--- config.mk ---
export PLATFORM = ihp-sg13g2
export DESIGN_NAME = rgb_channel_ctrl
export DESIGN_NICKNAME = d
export VERILOG_FILES = /design/src/rtl/rgb_mixer_pkg.sv /design/src/rtl/rgb_channel_ctrl_pwm_compare.sv /design/src/rtl/rgb_channel_ctrl.sv
export SDC_FILE = /design/constraint.sdc
export NUM_CORES = 1
export LEC_CHECK = 0
export BUFFER_PORTS_ARGS = -buffer_cell sg13g2_buf_2
export CORE_UTILIZATION = 60
export CTS_CLUSTER_SIZE = 8
export DETAILED_ROUTE_END_ITERATION = 6
export PLACE_DENSITY = 0.83
export REMOVE_ABC_BUFFERS = 1
export SKIP_LAST_GASP = 1
export SLEW_MARGIN = 20
export SYNTH_ARGS = -nofsm -noshare
export SYNTH_HDL_FRONTEND = slang
export SYNTH_SLANG_ARGS = --single-unit
--- constraint.sdc ---
create_clock -name clk -period 1.94 [get_ports clk]
set_clock_uncertainty 0.2 [all_clocks]
set_input_delay 0.291 -clock clk [delete_from_list [all_inputs] [get_ports clk]]
set_output_delay 0.291 -clock clk [all_outputs]
set_load 0.02 [all_outputs]
--- src/rtl/rgb_mixer_pkg.sv ---
// rtl/rgb_mixer_pkg.sv - shared state codes and channel indices for the RGB channel controller
//
// Purpose: state encoding of the select sequencer (LOCKED->R->G->B->LOCKED),
//          the index of each colour channel in the level array, and the
//          select-advance helper. Imported by the RTL and by the testbench.
// Ports:   none (package).
package rgb_mixer_pkg;

  typedef enum logic [1:0] {
    ST_LOCKED = 2'd0,
    ST_R      = 2'd1,
    ST_G      = 2'd2,
    ST_B      = 2'd3
  } state_e;

  localparam int CH_R = 0;
  localparam int CH_G = 1;
  localparam int CH_B = 2;
  localparam int NUM_CH = 3;

  // One select press moves to the next state in the ring.
  function automatic state_e next_state(input state_e s);
    case (s)
      ST_LOCKED: next_state = ST_R;
      ST_R:      next_state = ST_G;
      ST_G:      next_state = ST_B;
      default:   next_state = ST_LOCKED;
    endcase
  endfunction

endpackage

--- src/rtl/rgb_channel_ctrl_pwm_compare.sv ---
// rtl/rgb_channel_ctrl_pwm_compare.sv - registered PWM comparator for one colour channel
//
// Purpose: pwm is high for the cycle after the shared counter value is below
//          the channel level, giving a duty of level/2^WIDTH.
// Ports:   clk    in  1      rising-edge clock
//          reset  in  1      asynchronous, active-high
//          cnt    in  WIDTH  shared free-running PWM counter
//          level  in  WIDTH  channel level
//          pwm    out 1      registered PWM output
module pwm_compare #(
  parameter int WIDTH = 8
) (
  input  logic             clk,
  input  logic             reset,
  input  logic [WIDTH-1:0] cnt,
  input  logic [WIDTH-1:0] level,
  output logic             pwm
);

  logic pwm_q;
  logic pwm_d;

  always_comb begin
    pwm_d = (cnt < level);
  end

  always_ff @(posedge clk or posedge reset) begin
    if (reset) begin
      pwm_q <= 1'b0;
    end else begin
      pwm_q <= pwm_d;
    end
  end

  assign pwm = pwm_q;

endmodule

--- src/rtl/rgb_channel_ctrl.sv ---
// rtl/rgb_channel_ctrl.sv - select/encoder sequencer holding three colour levels with optional PWM
//
// Purpose: one debounced select button steps LOCKED->R->G->B->LOCKED; encoder
//          pulses saturate-adjust the level of the channel under edit. An idle
//          timeout in an edit state falls back to LOCKED, keeping the levels.
//          Build option RGB_CTRL_PWM_EN adds a shared free-running counter and
//          three registered comparators; without it pwm_* are tied low.
// Ports:   clk       in  1      rising-edge clock
//          reset     in  1      asynchronous, active-high
//          sel       in  1      debounced select level
//          enc_up    in  1      one-cycle clockwise step pulse
//          enc_down  in  1      one-cycle counter-clockwise step pulse
//          level_r/g/b out WIDTH channel levels
//          channel   out 2      0=LOCKED, 1=R, 2=G, 3=B
//          pwm_r/g/b out 1      PWM outputs
module rgb_channel_ctrl
  import rgb_mixer_pkg::*;
#(
  parameter int WIDTH          = 8,
  parameter int STEP           = 1,
  parameter int RESET_LEVEL    = 0,
  parameter int TIMEOUT_CYCLES = 1000000
) (
  input  logic             clk,
  input  logic             reset,
  input  logic             sel,
  input  logic             enc_up,
  input  logic             enc_down,
  output logic [WIDTH-1:0] level_r,
  output logic [WIDTH-1:0] level_g,
  output logic [WIDTH-1:0] level_b,
  output logic [1:0]       channel,
  output logic             pwm_r,
  output logic             pwm_g,
  output logic             pwm_b
);

  // Counter only needs to reach TIMEOUT_CYCLES-1.
  localparam int CNT_W = (TIMEOUT_CYCLES > 1) ? $clog2(TIMEOUT_CYCLES) : 1;
  localparam logic [CNT_W-1:0] IDLE_LAST = CNT_W'(TIMEOUT_CYCLES - 1);
  localparam logic [WIDTH:0]   MAX_EXT   = {1'b0, {WIDTH{1'b1}}};
  localparam logic [WIDTH:0]   STEP_EXT  = (WIDTH + 1)'(STEP);
  localparam logic [WIDTH-1:0] STEP_W    = WIDTH'(STEP);
  localparam logic [WIDTH-1:0] RST_LVL   = WIDTH'(RESET_LEVEL);

  state_e           state_q, state_d;
  logic             sel_q, sel_d;
  logic [CNT_W-1:0] idle_q, idle_d;
  logic [WIDTH-1:0] level_q [NUM_CH];
  logic [WIDTH-1:0] level_d [NUM_CH];

  logic sel_rise;
  logic enc_move;
  logic activity;
  logic editing;
  logic timeout;

  // Saturating step; compared in WIDTH+1 bits so MAX-STEP cannot underflow.
  function automatic logic [WIDTH-1:0] adjust(input logic [WIDTH-1:0] cur, input logic up);
    logic [WIDTH:0] cur_ext;
    cur_ext = {1'b0, cur};
    if (up) begin
      adjust = (cur_ext > (MAX_EXT - STEP_EXT)) ? {WIDTH{1'b1}} : cur + STEP_W;
    end else begin
      adjust = (cur_ext < STEP_EXT) ? '0 : cur - STEP_W;
    end
  endfunction

  always_comb begin
    sel_d    = sel;
    sel_rise = sel & ~sel_q;
    // Opposing pulses cancel in the level but still count as user activity.
    enc_move = enc_up ^ enc_down;
    activity = sel_rise | enc_up | enc_down;
    editing  = (state_q != ST_LOCKED);
    timeout  = editing && !activity && (idle_q == IDLE_LAST);
  end

  // FSM: state register
  always_ff @(posedge clk or posedge reset) begin
    if (reset) begin
      state_q <= ST_LOCKED;
    end else begin
      state_q <= state_d;
    end
  end

  // FSM: next state
  always_comb begin
    state_d = state_q;
    if (sel_rise) begin
      state_d = next_state(state_q);
    end else if (timeout) begin
      state_d = ST_LOCKED;
    end
  end

  // FSM: outputs
  always_comb begin
    channel = state_q;
  end

  // Idle counter is pinned to 0 while LOCKED and restarts on any activity.
  always_comb begin
    idle_d = idle_q + CNT_W'(1);
    if (!editing || activity || timeout) begin
      idle_d = '0;
    end
  end

  // The encoder acts on the channel selected before this edge, even when a
  // select rise moves the state on at the same edge.
  always_comb begin
    level_d = level_q;
    if (enc_move) begin
      case (state_q)
        ST_R:    level_d[CH_R] = adjust(level_q[CH_R], enc_up);
        ST_G:    level_d[CH_G] = adjust(level_q[CH_G], enc_up);
        ST_B:    level_d[CH_B] = adjust(level_q[CH_B], enc_up);
        default: ;
      endcase
    end
  end

  always_ff @(posedge clk or posedge reset) begin
    if (reset) begin
      sel_q <= 1'b0;
      idle_q <= '0;
      for (int i = 0; i < NUM_CH; i++) begin
        level_q[i] <= RST_LVL;
      end
    end else begin
      sel_q <= sel_d;
      idle_q <= idle_d;
      for (int i = 0; i < NUM_CH; i++) begin
        level_q[i] <= level_d[i];
      end
    end
  end

  assign level_r = level_q[CH_R];
  assign level_g = level_q[CH_G];
  assign level_b = level_q[CH_B];

`ifdef RGB_CTRL_PWM_EN
  logic [WIDTH-1:0] pwm_cnt_q, pwm_cnt_d;

  // Natural wrap at 2^WIDTH-1 -> 0 gives a 2^WIDTH-cycle period.
  always_comb begin
    pwm_cnt_d = pwm_cnt_q + WIDTH'(1);
  end

  always_ff @(posedge clk or posedge reset) begin
    if (reset) begin
      pwm_cnt_q <= '0;
    end else begin
      pwm_cnt_q <= pwm_cnt_d;
    end
  end

  pwm_compare #(.WIDTH(WIDTH)) u_pwm_r (
    .clk(clk), .reset(reset), .cnt(pwm_cnt_q), .level(level_q[CH_R]), .pwm(pwm_r)
  );
  pwm_compare #(.WIDTH(WIDTH)) u_pwm_g (
    .clk(clk), .reset(reset), .cnt(pwm_cnt_q), .level(level_q[CH_G]), .pwm(pwm_g)
  );
  pwm_compare #(.WIDTH(WIDTH)) u_pwm_b (
    .clk(clk), .reset(reset), .cnt(pwm_cnt_q), .level(level_q[CH_B]), .pwm(pwm_b)
  );
`else
  assign pwm_r = 1'b0;
  assign pwm_g = 1'b0;
  assign pwm_b = 1'b0;
`endif

endmodule

==> metrics.md <==
| Metric | Value |
|---|---|
| Outcome | `finished, final reports clean` |
| Cell Rows | `25` |
| Global-route wire length before repair | `about 16000 µm` |
| Net Switching | `slightly above 0.8 mW` |
| Setup crit end kind | `register` |
| Final #Nets | `~430` |
| Worst EP arrival | `1510 ps` |
| VDD IR max | `3.50 mV` |
| Slew Limit Fails | `0` |
| Compound-Gate Fraction of Synth Area | `13.4%` |
| P&R area growth vs syn | `7.72%` |
| Initial antenna violation count | `0` |
| Setup TNS | `0 ps` |
| CP cell instances | `nand4_1, nor2_2, buf_1, nand4_1, xor2_1, nor2_1` |
| Post-Syn Area | `around 5500 µm²` |
| Worst skew pair latency | `220 ps` |
| N_taps | `0` |
| Crit start category | `register` |
| Vias in the first global route | `2604` |
| H-tree Lvls | `3` |
| Unique masters post-synth | `36` |
| Initial Util | `61.2%` |
| Ports | `34` |
| PD cells | `479 nW/µm²` |
| Top FF cell, synth | `dfrbpq_1` |
| Syn. warnings | `1` |
| Power Internal | `2.02 mW` |
| CP Buf/Inv Count | `1` |
| Gate power share | `29.4%` |
| Max Fclk | `between 600 and 700 MHz` |
| Fillers | `459` |
| Die height | `~130 µm` |
| Slew @ Worst Pin | `347 ps` |
| Clock Sinks | `47` |
| Main combinational cell family by area after synthesis | `simple AND/OR/NAND/NOR gates` |
| Root buf cell | `buf_4` |
| Routed vias | `between 2000 and 3000` |
| # Post-CTS Setup Buffers | `0` |
| Yosys top cell by area | `dfrbpq_1` |
| Post-Syn Area per Cell | `~15 µm²` |
| Top cell family by delay on the critical path | `simple AND/OR/NAND/NOR gates` |
| Largest net degree at the start of global routing | `9` |
| Global Route Usage Sum | `7.67%` |
| Chip Width | `roughly 130 µm` |
| Final hold violations | `0` |
| Maxcap violations | `0` |
| Worst-path fanout max | `8` |
| Setup Crit Path Kind | `register to register` |
| Gate Count Post-Synth | `371` |
| Clk slew on worst S/H paths | `40 ps` |
| Register share of total power | `57.5%` |
| Crit share post-route | `between 80 and 90%` |
| WL per Instance | `21.8 µm` |
| Post-synthesis xor/xnor area fraction | `6.05%` |
| Starting DRT DRC Count | `216` |
| Most instantiated library cell after synthesis | `nor2_1` |
| Simple-Gate Fraction of Synth Area | `30.4%` |
| Core area | `9030 µm²` |
| DP Worst Slack | `284 ps` |
| TritonCTS clock tree | `done` |
| Sequential element share of the synthesized area | `41.7%` |
| Antenna Nets Post-Route | `0` |
| RD Place Congestion | `0.479` |
| Clock power share | `13.1%` |
| Register bit total from synthesis | `47` |
| Most used cell, CP | `nand4_1` |
| Slowest CP cell | `nand4_1` |
| Top cells by area, synth | `dfrbpq_1, nor2_1, a21oi_1, o21ai_1, nor3_1` |
| Critical Path Max Stage Delay | `330 ps` |
| Worst EP required | `1840 ps` |
| Detail Placement HPWL | `7150 µm` |
| Post-layout min period | `1610 ps` |
| Worst slew margin | `about 86%` |
| Vias per cell | `between 6 and 7` |
| Diode count | `0` |
| Leakage Power | `about 220 nW` |
| RSZ-0062 raised after global routing | `no` |
| Setup violators final | `0` |
| Final wirelength | `about 9300 µm` |
| Grt total ovfl | `0` |
| # port buffers | `30` |
| First-pass DRT Iterations | `4` |
| DRC violations left | `0` |
| Layout Utilization | `65.9%` |
| Ratio of cells with drive above 1 in the final layout | `10.7%` |
| Max-fanout violation count | `0` |
| CTS Buf Count | `9` |
| Hold/Removal Path Class | `register to register` |
| Clock buffer depth | `2` |
| Die ar. | `17100 µm²` |
| Post-synth top area share | `approximately two fifths` |
| Setup ws final | `332 ps` |
| Mux cell area share after synthesis | `1.68%` |
| Most frequent cells after synthesis | `nor2_1, dfrbpq_1, a21oi_1` |
| Sw frac | `29.2%` |
[timing repair]
action,in CTS,in global routing
hold buffers,1,0
gates resized for setup,0,0
hold endpoints to repair,1,0
[cell usage in the layout, fill, tap and decap left out, drive strengths merged]
cell	instances
buf	73
nor2	51
dfrbpq	47
a21oi	27
nor3	27
o21ai	26
inv	21
nand2	19
nand3	17
xor2	13
nand4	12
nand2b	11
xnor2	10
a22oi	10
and2	9
nor4	8
or2	7
and3	7
a21o	6
or4	5
a221oi	5
nor2b	4
and4	3
mux2	3
tielo	3
nand3b	1
or3	1
mux4	1
dlygate4sd3	1
[flip-flops by register name, summed over array words and instances (netlist names)]
name / count
idle_q: 20
level_b: 8
level_g: 8
level_r: 8
channel: 2
sel_q: 1
[power by group through the flow]
stage / registers, mW / logic [mW] / clock network, mW
finish: 1.64 / 0.839 / 0.373
global route: 1.66 / 0.929 / 0.422
CTS: 1.64 / 0.842 / 0.387
detailed placement: 1.65 / 0.839 / 0
global placement: 1.65 / 0.820 / 0
floorplan: 1.76 / 0.422 / 0
[metrics by stage]
stage                     total power, mW  hold slack, ps  cell area [µm²]  std cells
after floorplan                      2.19            83.4             5280        353
final                                2.85             122             5950        428
after global placement               2.47             106             5800        417
after global routing                 3.01             137             5950        428
after detailed placement             2.49             108             5800        417
after CTS                            2.86             121             5950        428
[area by class of cell]
type                       count  area [µm²]  share of cell area [%]
timing repair buffer          65         535                    9.00
sequential                    47        2300                    38.7
clock buffer                   9         131                    2.20
inverter                      20         109                    1.83
multi-input combinational    283        2840                    47.8
tie                            3        21.8                   0.366
clock inverter                 1        5.44                  0.0915
[final timing paths]
check	to	start	cells past startpoint	slack, ps
max in group asynchronous	idle_q[13]$_DFF_PP0_	reset	4	850
worst min register to register	idle_q[0]$_DFF_PP0_	idle_q[0]$_DFF_PP0_	1	120
worst min-delay path	idle_q[0]$_DFF_PP0_	idle_q[0]$_DFF_PP0_	1	120
worst max register to register	idle_q[13]$_DFF_PP0_	idle_q[0]$_DFF_PP0_	6	330
min in group asynchronous	sel_q$_DFF_PP0_	reset	2	170
worst max-delay path	idle_q[13]$_DFF_PP0_	idle_q[0]$_DFF_PP0_	6	330
[routing by layer]
metal / vias up / GRT usage, % / wire length [µm]
Metal5: - / 0 / 28
Metal4: 2 / 0 / 401
Metal3: 83 / 11.2 / 3970
Metal2: 1219 / 20.8 / 4930
Metal1: 1450 / - / -
[kinds of logic after synthesis]
family	after synthesis
AOI/OAI and AO/OA	74
xor gates and xnor gates	23
buffers and inverters	40
DFF	47
muxes	4
other	1
and+or+nand+nor	182
No activity file was read; power rests on OpenSTA's default activity.
